## config.mk

```make
export PLATFORM = ihp-sg13g2
export DESIGN_NAME = serial_disp_rx_flat
export DESIGN_NICKNAME = d
export VERILOG_FILES = /design/src/rtl/serial_disp_rx_pkg.sv /design/src/rtl/serial_disp_rx_if.sv /design/src/rtl/serial_disp_rx_sync_edge.sv /design/src/rtl/serial_disp_rx.sv /design/src/flat_wrapper.sv
export SDC_FILE = /design/constraint.sdc
export NUM_CORES = 1
export LEC_CHECK = 0
export ABC_AREA = 1
export BUFFER_PORTS_ARGS = -buffer_cell sg13g2_buf_2
export CORE_MARGIN = 17
export CORE_UTILIZATION = 57
export CTS_CLUSTER_DIAMETER = 30
export DETAILED_ROUTE_END_ITERATION = 16
export MAX_ROUTING_LAYER = Metal4
export PLACE_DENSITY = 0.79
export SYNTH_ARGS = -nofsm -noshare
export SYNTH_HDL_FRONTEND = slang
export SYNTH_SLANG_ARGS = --single-unit
```

## constraint.sdc

```tcl
create_clock -name clk -period 1.8 [get_ports clk]
set_input_delay 0.18 -clock clk [delete_from_list [all_inputs] [get_ports clk]]
set_output_delay 0.18 -clock clk [all_outputs]
set_load 0.01 [all_outputs]
```

## src/rtl/serial_disp_rx_pkg.sv

```systemverilog
// Shared types and default frame widths for the serial display receiver.
// Imported by the receiver top and its testbench.
package serial_disp_rx_pkg;

    typedef enum logic [1:0] {
        IDLE  = 2'd0,
        SHIFT = 2'd1,
        OVER  = 2'd2
    } rx_state_e;

    localparam int SEG_FRAME_BITS = 64;
    localparam int LED_FRAME_BITS = 16;

endpackage

```

## src/rtl/serial_disp_rx_if.sv

```systemverilog
// Serial link from the SPIO/SSeg7_Dev transmitter to the receiver.
// master = transmitter side, slave = receiver side.
interface serial_disp_rx_if;

    logic s_clk;
    logic s_sout;
    logic s_pen;
    logic s_clrn;

    modport master (
        output s_clk,
        output s_sout,
        output s_pen,
        output s_clrn
    );

    modport slave (
        input s_clk,
        input s_sout,
        input s_pen,
        input s_clrn
    );

endinterface

```

## src/rtl/serial_disp_rx_sync_edge.sv

```systemverilog
// Multi-flop synchronizer followed by a registered rising-edge detector.
// lvl_o is delayed to line up with rise_o.
module sync_edge #(
    parameter int STAGES = 2
) (
    input  logic clk,
    input  logic rst_n,
    input  logic d_i,
    output logic lvl_o,
    output logic rise_o
);

    logic [STAGES-1:0] sync_q;
    logic              hist_q;
    logic              rise_q;

    always_ff @(posedge clk or negedge rst_n) begin
        if (!rst_n) begin
            sync_q <= '0;
            hist_q <= 1'b0;
            rise_q <= 1'b0;
        end else begin
            sync_q[0] <= d_i;
            for (int i = 1; i < STAGES; i++) begin
                sync_q[i] <= sync_q[i-1];
            end
            hist_q <= sync_q[STAGES-1];
            rise_q <= sync_q[STAGES-1] & ~hist_q;
        end
    end

    assign lvl_o  = hist_q;
    assign rise_o = rise_q;

endmodule

```

## src/rtl/serial_disp_rx.sv

```systemverilog
// Serial display frame receiver: shifts s_sout on s_clk rises, latches
// a frame on s_pen rises and flags frames of the wrong length.
module serial_disp_rx
    import serial_disp_rx_pkg::*;
#(
    parameter int FRAME_BITS  = SEG_FRAME_BITS,
    parameter int SYNC_STAGES = 2
) (
    input  logic                  clk,
    input  logic                  RSTN,
    serial_disp_rx_if.slave       ser,
    output logic [FRAME_BITS-1:0] data_out,
    output logic                  frame_valid,
    output logic                  frame_err,
    output logic                  busy,
    output logic [15:0]           frame_cnt
);

    localparam int CW = $clog2(FRAME_BITS + 2);
    localparam logic [CW-1:0] FULL = CW'(FRAME_BITS);
    localparam logic [CW-1:0] SAT  = CW'(FRAME_BITS + 1);

    logic clk_rise, pen_rise, clrn_lvl;
    logic unused_clk_lvl, unused_pen_lvl, unused_clrn_rise;

    sync_edge #(.STAGES(SYNC_STAGES)) u_clk (
        .clk(clk), .rst_n(RSTN), .d_i(ser.s_clk),
        .lvl_o(unused_clk_lvl), .rise_o(clk_rise)
    );
    sync_edge #(.STAGES(SYNC_STAGES)) u_pen (
        .clk(clk), .rst_n(RSTN), .d_i(ser.s_pen),
        .lvl_o(unused_pen_lvl), .rise_o(pen_rise)
    );
    sync_edge #(.STAGES(SYNC_STAGES)) u_clrn (
        .clk(clk), .rst_n(RSTN), .d_i(ser.s_clrn),
        .lvl_o(clrn_lvl), .rise_o(unused_clrn_rise)
    );

    // One extra flop matches the edge detector's registered output
    logic [SYNC_STAGES:0]  sout_q;
    logic [FRAME_BITS-1:0] shreg_q, shreg_d;
    logic [FRAME_BITS-1:0] data_q, data_d;
    logic [CW-1:0]         cnt_q, cnt_d;
    logic [15:0]           frame_cnt_q, frame_cnt_d;
    logic                  fv_q, fv_d;
    logic                  fe_q, fe_d;
    rx_state_e             state_q, state_d;

    always_ff @(posedge clk or negedge RSTN) begin
        if (!RSTN) begin
            sout_q      <= '0;
            shreg_q     <= '0;
            data_q      <= '0;
            cnt_q       <= '0;
            frame_cnt_q <= '0;
            fv_q        <= 1'b0;
            fe_q        <= 1'b0;
            state_q     <= IDLE;
        end else begin
            sout_q      <= {sout_q[SYNC_STAGES-1:0], ser.s_sout};
            shreg_q     <= shreg_d;
            data_q      <= data_d;
            cnt_q       <= cnt_d;
            frame_cnt_q <= frame_cnt_d;
            fv_q        <= fv_d;
            fe_q        <= fe_d;
            state_q     <= state_d;
        end
    end

    // Shift first, then let a same-cycle latch see the post-shift state
    always_comb begin
        shreg_d     = shreg_q;
        cnt_d       = cnt_q;
        data_d      = data_q;
        frame_cnt_d = frame_cnt_q;
        fv_d        = 1'b0;
        fe_d        = 1'b0;
        if (!clrn_lvl) begin
            shreg_d = '0;
            cnt_d   = '0;
        end else begin
            if (clk_rise) begin
                shreg_d = {shreg_q[FRAME_BITS-2:0], sout_q[SYNC_STAGES]};
                if (cnt_q != SAT) begin
                    cnt_d = cnt_q + 1'b1;
                end
            end
            if (pen_rise) begin
                if (cnt_d == FULL) begin
                    data_d      = shreg_d;
                    frame_cnt_d = frame_cnt_q + 16'd1;
                    fv_d        = 1'b1;
                end else begin
                    fe_d = 1'b1;
                end
                cnt_d = '0;
            end
        end
    end

    always_comb begin
        state_d = SHIFT;
        unique case (1'b1)
            (cnt_d == '0): state_d = IDLE;
            (cnt_d > FULL): state_d = OVER;
            default:       state_d = SHIFT;
        endcase
    end

    assign data_out    = data_q;
    assign frame_valid = fv_q;
    assign frame_err   = fe_q;
    assign frame_cnt   = frame_cnt_q;
    assign busy        = (state_q != IDLE);

endmodule

```

## src/flat_wrapper.sv

```systemverilog
// flat-port wrapper written by rule: the top's interface ports become plain ports
module serial_disp_rx_flat import serial_disp_rx_pkg::*;
#(
    parameter int FRAME_BITS  = SEG_FRAME_BITS,
    parameter int SYNC_STAGES = 2
)
  (clk, RSTN, data_out, frame_valid, frame_err, busy, frame_cnt, ser_s_clk, ser_s_sout, ser_s_pen, ser_s_clrn);
  serial_disp_rx_if ser_i ();
  input  logic clk;
  input  logic RSTN;
  output logic [FRAME_BITS-1:0] data_out;
  output logic frame_valid;
  output logic frame_err;
  output logic busy;
  output logic [15:0] frame_cnt;
  input wire logic [$bits(ser_i.s_clk)-1:0] ser_s_clk;
  input wire logic [$bits(ser_i.s_sout)-1:0] ser_s_sout;
  input wire logic [$bits(ser_i.s_pen)-1:0] ser_s_pen;
  input wire logic [$bits(ser_i.s_clrn)-1:0] ser_s_clrn;
  assign ser_i.s_clk = ser_s_clk;
  assign ser_i.s_sout = ser_s_sout;
  assign ser_i.s_pen = ser_s_pen;
  assign ser_i.s_clrn = ser_s_clrn;
  serial_disp_rx #(.FRAME_BITS(FRAME_BITS), .SYNC_STAGES(SYNC_STAGES)) u_core (.clk(clk), .RSTN(RSTN), .ser(ser_i), .data_out(data_out), .frame_valid(frame_valid), .frame_err(frame_err), .busy(busy), .frame_cnt(frame_cnt));
endmodule
```

Yosys cells after proc, flatten, opt, wreduce, memory -nomap -nowiden
Cells that the tools add are included.
{"block": "op_classes", "muxes": 14, "bitwise_logic": 4, "n_reduce_logical": 3, "n_eq_ne": 2, "n_lt_le_gt_ge": 1, "add_sub_neg": 2}
{"op": "two-way mux 64 bit", "n": 2}
{"op": "two-way mux 7 bit", "n": 5}
{"op": "adder 16 x 1 -> 16 bit, second input constant", "n": 1}
{"op": "adder 7 x 1 -> 7 bit, second input constant", "n": 1}
{"op": "equality test 7 bit, second input constant", "n": 1}
{"op": "greater-than comparator 7 bit, second input constant", "n": 1}
{"op": "logical NOT 7 bit", "n": 1}
{"op": "!= test 7 bit, second input constant", "n": 1}
{"op": "two-way mux 1 bit", "n": 6}
{"op": "one-hot mux 2 bit (2 select lines)", "n": 1}
{"op": "AND reduction 3 bit", "n": 1}
{"op": "bitwise AND 1 bit", "n": 2}
{"op": "NOT 1 bit", "n": 2}
{"op": "nonzero test 2 bit", "n": 1}
{"block": "totals", "ff_bits": 169, "in_bits": 6}

Longest topological paths before layout
Gate-level depths: netlist of the first run.
{"block": "logic_depth", "word_depth": 8, "mapped_depth": 15, "ltp_nobuf": 13}

By module
Synthesis of the first run repeated with hierarchy kept, for this count alone.
{"block": "unflattened", "hier_cells": 645, "hier_area_um2": 12464.9}
{"module": "serial_disp_rx", "area_per_inst_um2": 11822.6, "seq_area_each_um2": 7740.2, "instances": 1, "cells_each": 627}
{"module": "sync_edge", "area_per_inst_um2": 214.1, "seq_area_each_um2": 196.0, "instances": 3, "cells_each": 6}

Least setup slack after synthesis of the first run
OpenSTA, ideal clock, no wires.
{"block": "synth_timing", "kind": "register -> register", "from": "register u_core.frame_cnt_q[0] (netlist: u_core.frame_cnt[0])", "to": "register u_core.frame_cnt_q[14] (netlist: u_core.frame_cnt[14])", "stages_incl_launch_ff": 8, "arrival_time_ns": 1.272, "setup_ns": 0.127, "synth_period_minus_slack_ns": 1.399, "path_buffers": 0, "slack_ns": 0.401, "path_cell_list": "dfrbpq_1 nand3_1 nor3_1 nand4_1 nor3_1 nand3_1 nor3_2 xnor2_1"}
{"block": "synth_between", "elab_chain_len": 1}
{"element": "from (decl)", "line": "serial_disp_rx.sv:44", "text": "logic [15:0] frame_cnt_q, frame_cnt_d;"}
{"element": "from (signal assigned)", "line": "serial_disp_rx.sv:64", "text": "frame_cnt_q <= frame_cnt_d;"}
{"element": "adder 16 x 1 -> 16 bit", "line": "serial_disp_rx.sv:92", "text": "frame_cnt_d = frame_cnt_q + 16'd1;"}
Every way passes these cells.
A chain may end at the register's enable or synchronous reset.

Worst setup path after layout of the first run
{"block": "layout_timing", "from": "register u_core.cnt_q[1]", "to": "register u_core.data_q[51] (netlist: u_core.data_out[51])"}
{"block": "layout_between", "elab_chain_len": 6, "word_cells_on_any_way": 7, "classes_between": "add/sub: 1; eq/ne: 2; mux: 3; reduce/logical: 1"}
{"element": "from (decl)", "line": "serial_disp_rx.sv:43", "text": "logic [CW-1:0] cnt_q, cnt_d;"}
{"element": "from (signal assigned)", "line": "serial_disp_rx.sv:63", "text": "cnt_q <= cnt_d;"}
{"element": "adder 7 x 1 -> 7 bit or != test 7 bit (tied branches)", "line": "serial_disp_rx.sv:86, serial_disp_rx.sv:85"}
{"element": "two-way mux 7 bit", "line": "serial_disp_rx.sv:85", "text": "if (cnt_q != SAT) begin"}
{"element": "two-way mux 7 bit *", "line": "serial_disp_rx.sv:83", "text": "if (clk_rise) begin"}
{"element": "two-way mux 7 bit *", "line": "serial_disp_rx.sv:79", "text": "if (!clrn_lvl) begin"}
{"element": "equality test 7 bit *", "line": "serial_disp_rx.sv:90", "text": "if (cnt_d == FULL) begin"}
{"element": "AND reduction 3 bit (no source line) *"}
{"element": "to (signal assigned)", "line": "serial_disp_rx.sv:62", "text": "data_q <= data_d;"}
{"element": "to (decl)", "line": "serial_disp_rx.sv:42", "text": "logic [FRAME_BITS-1:0] data_q, data_d;"}
Every way passes the cells marked *; elsewhere a longest branch is shown, timed or not. The select of a mux whose other input is x is not followed.

==> reports/qor.csv, run 1 <==
metric,value,unit
run status,"complete, but fails checks",
failing checks,max-fanout violations,
share of cells above drive strength 1,20.5,%
hpwl dp,15.0,mm
share of the synthesized area in the top cell type,67.0,%
slew margin rel.,90.6,%
skew final,0.00530,ns
final net count,848,
Pwr Density,614,mW/mm²
Clock Latency Late Sink,0.37,ns
#FFs+latches synth,169,
Critical Path Sink,u_core.data_out[51],
Crit Path Max Fanout,8,
critical path's slowest cell,dfrbpq_1,
CTS tree,built,
"Buf+Inv Stages, Crit Path",6,
crit path launch,u_core.cnt_q[1],
Net Sw Power,1.42,mW
CP required,2.02,ns
Max clock buf depth,3,
period utilization,96.1,%
port bufs,88,
top cells by instance count after synthesis,"dfrbpq_1, o21ai_1, nor2_1, nand2_1, nand2b_1",
Die Wd,181,µm
Leakage Power,491,nW
Max Clk Rate,578,MHz
Clock Power Share,41.2,%
Antenna Cells,0,
io pins,89,
Worst setup EP type,flip-flop,
routed length per instance,24.9,µm
main area contributors after synthesis,"dfrbpq_1, o21ai_1, nor2_1",
Tot GR Track Use,12.0,%
"count leader, synth",dfrbpq_1,
MaxCap Viol Count,0,
R2R Path End,u_core.data_out[51],
final setup vio count,0,
Post-Syn Nets,641,
Tapcells,0,
Reg-to-Reg Start,u_core.cnt_q[1],
Gate Count Post-Synth,635,
Worst Tran Pin Value,0.236,ns
Tmin final,1.73,ns
Critical Path AT,1.95,ns
placed cell area,0.0134,mm²
Via Count,5094,
CTS Buf Count,49,
Initial Util,58.6,%
maximum vdd drop,7360,µV
core area,0.0211,mm²
final core occ,72.2,%
die height,181,µm
Routed Antenna Nets,0,
Site Rows,38,
Startpoint Class,flip-flop,
largest net degree at the start of global routing,17,
HP Class,input port to async pin,
Layout Cell Area excl Fill,0.0152,mm²
Non-Filler Instances,849,
Iteration-0 DRC Markers,344,
Clk Tree Root Cell,buf_8,
reg2reg path depth,13,
gpl congestion,0.637,
Place WS,-0.0250,ns
Fill cells,867,
share of the yosys chip area belonging to registers,67.0,%
final hold violation count,0,
fin. max-slew vios,0,
Reg2Reg Setup Slack,0.07,ns
area delta synth->final,23.3,%
Avg Inst Size Synth,19.5,µm²
number of global-route vias before repair,5172,
DRC viols,0,
htree depth,5,
number of vias per cell,6.00,
combinational share of power,3.0,%
cell count after placement,773,
cell depth of the worst setup path,13,
synth unique cells,23,
internal power,7.94,mW
pins over their fanout limit,1,
first-pass GRT wire length,33.4,mm
clock-pin transition on the worst setup and hold timing paths,0.02,ns
final WL,21.1,mm
YS warnings,1,
crit-path cells,inv_1 -> nor3_2 -> buf_2 -> xor2_1 -> nor2_1 -> nand2_2 -> nor2_2 -> nand3_1 -> buf_8 -> buf_8 -> buf_2 -> buf_4 -> o21ai_1,
drt first pass iters,4,
Reg power frac,55.9,%
clk sinks,169,
Main synth FF type,dfrbpq_1,
"slowest stage delay, CP",0.21,ns
"delay-heaviest family, CP",simple AND/OR/NAND/NOR gates,
worst setup margin,0.0699,ns
Mapped Area,0.0124,mm²
"Remaining Overflow, GRT",0,
initial antenna violation count,0,
critical path type,flip-flop to flip-flop,
cell taking the most area after synthesis,dfrbpq_1,
Net Sw Frac,15.1,%
Total Die Area,0.0328,mm²
[power by group through the flow]
stage / registers [mW] / logic, mW / clock network [mW]
2_1_floorplan: 5.26 / 0.153 / 0
3_3_place_gp: 5.26 / 0.257 / 0
3_5_place_dp: 5.27 / 0.267 / 0
4_1_cts: 5.23 / 0.277 / 3.87
5_1_grt: 5.23 / 0.314 / 4.05
6_report: 5.23 / 0.280 / 3.85
[flip-flops by register name (all words and copies together), names as in the netlist]
signal                cells
u_core.u_clrn.lvl_o       1
u_core.u_clrn.sync_q      2
u_core.frame_valid        1
u_core.frame_cnt         16
u_core.state_q            2
u_core.frame_err          1
u_core.sout_q             3
u_core.u_clk.rise_o       1
u_core.shreg_q           64
u_core.u_pen.sync_q       2
u_core.u_pen.lvl_o        1
u_core.u_clk.lvl_o        1
u_core.data_out          64
u_core.cnt_q              7
u_core.u_clk.sync_q       2
u_core.u_pen.rise_o       1
[cells by family (layout without fill, tap and decap cells)]
logic type | count (synthesis) | in the layout | synth area share [%]
buffers and inverters | 58 | 272 | 4.20
xor gates and xnor gates | 18 | 18 | 2.11
DFF | 169 | 169 | 67.0
and+or+nand+nor | 256 | 256 | 16.8
AOI/OAI and AO/OA | 134 | 134 | 9.84
[area by class of cell]
cell class                      count  area, µm²  area share (%)
Inverter                           21        116           0.762
Clock buffer                       49       1500            9.88
Timing Repair Buffer              193       1710            11.2
Sequential cell                   169       8280            54.4
Clock inverter                      9       49.0           0.322
Multi-Input combinational cell    408       3570            23.5
[what timing repair did]
action	in CTS	in global routing
setup buffers	4	11
endpoints found under the hold margin	4	0
resized for setup	1	19
cloned	0	0
endpoints found under the setup margin	5	69
pin swaps	3	10
hold buffers	4	0
[cell usage in the layout (no fill, tap or decap), types with 5 or more instances in the layout]
master / count
dfrbpq_1: 168
o21ai_1: 129
inv_1: 29
buf_4: 5
buf_2: 102
nand2b_1: 65
buf_1: 79
nand2_1: 78
xnor2_1: 15
buf_16: 16
buf_8: 36
a21oi_1: 5
nor2_1: 85
nor3_2: 7
[through the flow]
step | hold WS, ns | power, mW | TNS, ns
4_1_cts | 0.165 | 9.38 | 0
6_report | 0.174 | 9.36 | 0
3_5_place_dp | 0.184 | 5.53 | -0.0250
3_3_place_gp | 0.185 | 5.52 | 0
5_1_grt | 0.167 | 9.60 | -0.0537
2_1_floorplan | 0.184 | 5.41 | 0
[how the worst min path moves through the flow]
stage	to	slack (ns)	cells after the start
finish	u_core.shreg_q[11]	0.17	2
CTS	u_core.shreg_q[11]	0.16	2
global route	u_core.shreg_q[11]	0.17	2
detailed placement	u_core.u_clrn.sync_q[1]	0.18	0
floorplan	u_core.sout_q[1]	0.18	0
global placement	u_core.sout_q[2]	0.19	0
[layer usage]
layer | global-route usage [%] | wire length, µm
Metal2 | 23.2 | 12200
Metal3 | 12.4 | 8360
Metal4 | 0.259 | 546
Metal5 | - | 0
No activity file was read; power rests on OpenSTA's default activity.
==> run 2, diff against run 1 <==
Settings changed: ABC_AREA 1 to unset.
==> run 2 against run 1 <==
Compared with the run above:
- the run still ends with max-fanout violations unresolved
- first-iteration DRC count decreased by 51%
- setup slack gained 0.19 ns
- die area shrank 0.27%
- sequential cell count unchanged
- power shrank 2.9%
- critical endpoint is now u_core.data_out[50]
- highest routed layer unchanged
==> reports/qor.csv, run 2 <==
metric,value,unit
Post-CTS Setup Inserts,0,
busiest grt layer,Metal2,
"count leader, synth",dfrbpq_1,
Reg power frac,56.2,%
Total Die Area,0.0328,mm²
synth unique cells,23,
area occupied by multi-input gates,0.00372,mm²
period utilization,85.5,%
"Buf+Inv Stages, Crit Path",2,
maximum vdd drop,6550,µV
clock-pin transition on the worst setup and hold timing paths,0.03,ns
initial antenna violation count,0,
CTS Buf Count,49,
slew margin rel.,89.9,%
critical path type,flip-flop to flip-flop,
Pwr Density,607,mW/mm²
run status,"complete, but fails checks",
Metal3 usage,12.1,%
Clock Latency Late Sink,0.37,ns
final setup vio count,0,
HP Class,flip-flop to flip-flop,
Worst Tran Pin Value,0.252,ns
share of the synthesized area in the top cell type,67.2,%
#FFs+latches synth,169,
Worst setup EP type,flip-flop,
Final Power,9.08,mW
share of the yosys chip area belonging to registers,67.2,%
Fill cells,828,
Main synth FF type,dfrbpq_1,
Critical Path AT,1.78,ns
DRC viols,0,
Metal4 Use GR,0,%
top cells by instance count after synthesis,"dfrbpq_1, mux2_1, and2_1, xnor2_1, buf_1",
RSZ-0062 raised after global routing,false,
hpwl dp,13.5,mm
first-pass GRT wire length,29.8,mm
final WL,18.5,mm
Leakage Power,507,nW
critical path's slowest cell,or4_1,
port bufs,88,
"most common cell after layout, fill and taps aside",dfrbpq_1,
CTS tree,built,
Antenna Cells,0,
YS warnings,1,
Metal2 GRT Util,20.2,%
Via Count,3934,
htree depth,5,
MaxCap Viol Count,0,
fin. max-slew vios,0,
Initial Util,58.6,%
Tapcells,0,
skew final,0.0162,ns
Max clock buf depth,3,
Site Rows,38,
"slowest stage delay, CP",0.25,ns
reg2reg path depth,6,
Startpoint Class,flip-flop,
share of cells above drive strength 1,22.2,%
largest net degree at the start of global routing,17,
number of vias per cell,5.98,
cell depth of the worst setup path,6,
Max Clk Rate,650,MHz
Die Wd,181,µm
Gate Count Post-Synth,467,
"Remaining Overflow, GRT",0,
Routed Antenna Nets,0,
CP required,2.04,ns
failing checks,max-fanout violations,
clk sinks,169,
hold depth,0,
number of global-route vias before repair,4426,
Storage cell area,0.00828,mm²
final hold violation count,0,
io pins,89,
Clk Tree Root Cell,buf_8,
drt first pass iters,4,
cell taking the most area after synthesis,dfrbpq_1,
Post-Syn Nets,473,
Net Sw Power,1.28,mW
Tmin final,1.54,ns
pins over their fanout limit,1,
final net count,657,
Clock Power Share,42.2,%
crit-path cells,nand4_1 -> or4_1 -> a21oi_2 -> buf_4 -> buf_1 -> mux2_1,
"delay-heaviest family, CP",simple AND/OR/NAND/NOR gates,
Net Sw Frac,14.1,%
Mapped Area,0.0123,mm²
combinational share of power,1.7,%
gpl congestion,0.631,
area delta synth->final,21.5,%
internal power,7.80,mW
Tot GR Track Use,10.9,%
setup tns final,0,ns
routed length per instance,28.1,µm
Crit Path Max Fanout,8,
Iteration-0 DRC Markers,168,
most frequent cells in the layout,"dfrbpq_1, mux2_1, buf_2",
core area,0.0210,mm²
Avg Inst Size Synth,26.4,µm²
main area contributors after synthesis,"dfrbpq_1, mux2_1, and2_1",
die height,181,µm
[run 2: layout make-up]
cell class | count | share of cell area (%)
clock buffer | 49 | 10.1
inverter | 3 | 0.109
multi-input combinational | 268 | 24.9
timing repair buffer | 160 | 9.30
sequential | 169 | 55.3
clock inverter | 9 | 0.327
[run 2: path summary, 6_finish.rpt]
kind                                  start                   to  slack [ns]
setup / recovery            u_core.cnt_q[1]  u_core.data_out[50]        0.26
hold / removal             u_core.sout_q[1]     u_core.sout_q[2]        0.19
setup reg to reg            u_core.cnt_q[1]  u_core.data_out[50]        0.26
hold reg to reg            u_core.sout_q[1]     u_core.sout_q[2]        0.19
max in group asynchronous              RSTN  u_core.data_out[25]        1.10
min in group asynchronous              RSTN  u_core.frame_cnt[4]        0.21
[run 2: layer usage]
metal	wire, µm	share of wire, %
Metal2	10300	56
Metal3	8020	43
Metal4	169	0.91
Metal5	0	0
[run 2: power groups by stage]
stage	Sequential, mW	Combinational, mW	Clock (mW)
detailed placement	5.14	0.148	0
floorplan	5.14	0.0671	0
global placement	5.14	0.145	0
finish	5.10	0.152	3.83
CTS	5.10	0.155	3.89
global route	5.10	0.168	4.04
[run 2: kinds of logic after synthesis]
family / synth area share, %
flops: 67.2
xor+xnor: 2.36
mux: 18.9
buf+inv: 2.53
simple gates: 8.60
compound gates: 0.413
[run 2: worst register-to-register path, stage delays in order (launching register included)]
cell	delay, ns
dfrbpq_1	0.22
nand4_1	0.23
or4_1	0.25
a21oi_2	0.10
buf_4	0.16
buf_1	0.24
mux2_1	0.22
[run 2: through the flow]
step,setup slack (ns),hold WS [ns],util (%),area [µm²],instances
after global routing,0.130,0.180,71.2,15000,658
final,0.262,0.186,71.2,15000,658
after global placement,0.327,0.185,63.5,13300,596
after detailed placement,0.264,0.186,63.5,13300,596
after CTS,0.259,0.190,71.2,15000,658
after floorplan,0.568,0.184,-,12300,467
[run 2: repair_timing]
action | CTS | global route
hold buffers | 4 | 0
resized for setup | 0 | 0
hold endpoints to repair | 4 | 0
==> run 3, diff against run 2 <==
Settings changed: BUFFER_PORTS_ARGS -buffer_cell sg13g2_buf_2 to unset, CORE_UTILIZATION 57 to 61, DONT_BUFFER_PORTS set to 1.
==> run 3 against run 2 <==
Compared with the run above:
- the flow finishes with violations (negative hold slack, max-fanout violations)
- power decreased by 0.89%
- sequential cell count did not move
- clock skew is 0.011 ns lower
- clock power is essentially flat
- worst hold slack worse by 0.24 ns
- critical path type unchanged
- combinational power fell by 34%
- die area is 5.3% lower
- routed wire length is 10% lower
- register-to-register slack about the same
- clock-buffer cell count unchanged
- sequential power is essentially flat
- highest routed layer unchanged
==> reports/qor.csv, run 3 (synthesized netlist as in run 2, its figures left out) <==
metric,value,unit
run status,"complete, but fails checks",
failing checks,"negative hold slack, max-fanout violations",
Reg2Reg Setup Slack,0.26,ns
die height,176,µm
CTS tree,built,
Die Wd,176,µm
Post-CTS Hold Buffers,6,
Site Rows,37,
initial antenna violation count,0,
Leakage Power,479,nW
Worst setup EP type,flip-flop,
CTS Buf Count,49,
DRC viols,0,
first-pass GRT wire length,26.9,mm
crit path launch,u_core.cnt_q[1],
Non-Filler Instances,549,
period utilization,85.8,%
setup tns final,0,ns
hpwl dp,11.3,mm
Critical Path Sink,u_core.data_out[32],
most frequent cells in the layout,"dfrbpq_1, mux2_1, and2_1",
gpl congestion,0.600,
Critical Path AT,1.78,ns
drt first pass iters,5,
cell count after placement,479,
reg2reg path depth,6,
slew margin rel.,83.6,%
htree depth,5,
Final Power,9.00,mW
Clk Tree Root Cell,buf_8,
Max Clk Rate,647,MHz
Reg-to-Reg Start,u_core.cnt_q[1],
Fill cells,751,
RSZ-0062 raised after global routing,false,
Routed Antenna Nets,0,
clk sinks,169,
io pins,89,
"slowest stage delay, CP",0.26,ns
CP dominant cell by count,buf_1,
Tot GR Track Use,10.4,%
core area,0.0198,mm²
CP required,2.04,ns
Initial Util,62.2,%
final WL,16.6,mm
maximum vdd drop,7630,µV
critical path type,flip-flop to flip-flop,
Worst Tran Pin Value,0.411,ns
Crit Path Max Fanout,8,
cell depth of the worst setup path,6,
"most common cell after layout, fill and taps aside",dfrbpq_1,
final hold violation count,43,
Total Die Area,0.0310,mm²
R2R Path End,u_core.data_out[32],
"Remaining Overflow, GRT",0,
"delay-heaviest family, CP",simple AND/OR/NAND/NOR gates,
Via Count,3541,
Tmin final,1.54,ns
final setup vio count,0,
HP Class,input port to async pin,
Pwr Density,640,mW/mm²
skew final,0.00529,ns
clock-pin transition on the worst setup and hold timing paths,0.03,ns
WHS,-0.0542,ns
"Buf+Inv Stages, Crit Path",2,
number of vias per cell,6.45,
Iteration-0 DRC Markers,204,
Post-CTS Setup Inserts,0,
Startpoint Class,flip-flop,
number of global-route vias before repair,3965,
crit-path cells,nand4_1 -> or4_1 -> a21oi_2 -> buf_1 -> buf_1 -> mux2_1,
routed length per instance,30.3,µm
Tapcells,0,
critical path's slowest cell,or4_1,
fin. max-slew vios,0,
pins over their fanout limit,2,
Antenna Cells,0,
MaxCap Viol Count,0,
Clock Latency Late Sink,0.36,ns
area delta synth->final,14.3,%
final net count,548,
port bufs,0,
share of cells above drive strength 1,10.4,%
CTS resizes,0,
Max clock buf depth,3,
largest net degree at the start of global routing,144,
-- run 3: cell types whose count changed in the layout (fill, tap and decap cells not counted), sizes merged --
cell,change
buf,-112
dlygate4sd3,+3
-- run 3: per-layer routing --
| layer | vias up | global-route usage (%) | wire, µm | part of all wire [%] |
|---|---|---|---|---|
| Metal4 | 0 | 0 | 185 | 1.1 |
| Metal5 | - | - | 0 | 0 |
| Metal3 | 42 | 11.8 | 7170 | 43 |
| Metal2 | 1606 | 18.8 | 9280 | 56 |
| Metal1 | 1893 | - | - | - |
-- run 3: final cells by class --
| cell class | instances | area [µm²] | share of cell area, % |
|---|---|---|---|
| Inverter | 3 | 16.3 | 0.116 |
| Clock inverter | 9 | 49.0 | 0.348 |
| Clock buffer | 49 | 1500 | 10.7 |
| Timing Repair Buffer | 51 | 501 | 3.56 |
| Sequential cell | 169 | 8280 | 58.8 |
| Multi-Input combinational cell | 268 | 3720 | 26.5 |
-- run 3: through the flow --
stage	instance area [µm²]	util, %	setup slack (ns)
2_1_floorplan	12300	-	0.568
3_3_place_gp	12400	62.5	0.338
3_5_place_dp	12400	62.5	0.244
4_1_cts	14000	70.8	0.241
5_1_grt	14100	71.1	0.126
6_report	14100	71.1	0.255
-- run 3: how the worst min path moves through the flow --
stage,endpoint,slack (ns),depth (start not counted)
2_1_floorplan,u_core.sout_q[1],0.18,0
3_3_place_gp,u_core.u_clrn.lvl_o,0.19,0
3_5_place_dp,u_core.sout_q[2],0.19,0
4_1_cts,u_core.shreg_q[50],0.001,0
5_1_grt,u_core.shreg_q[47],0.03,0
6_report,u_core.shreg_q[47],-0.05,0
-- run 3: power breakdown --
| part | total [mW] | switching, mW | internal (mW) |
|---|---|---|---|
| sequential | 5.10 | 0.00646 | 5.10 |
| clock | 3.80 | 1.15 | 2.65 |
| combinational | 0.101 | 0.0506 | 0.0500 |
| total | 9.00 | 1.21 | 7.79 |
-- run 3: worst reg2reg max path: cells and delay by family (launching register included) --
kind,cells,stage delay (ns)
and+or+nand+nor,2,0.50
buffers and inverters,2,0.38
DFF,1,0.22
muxes,1,0.21
AOI/OAI and AO/OA,1,0.13
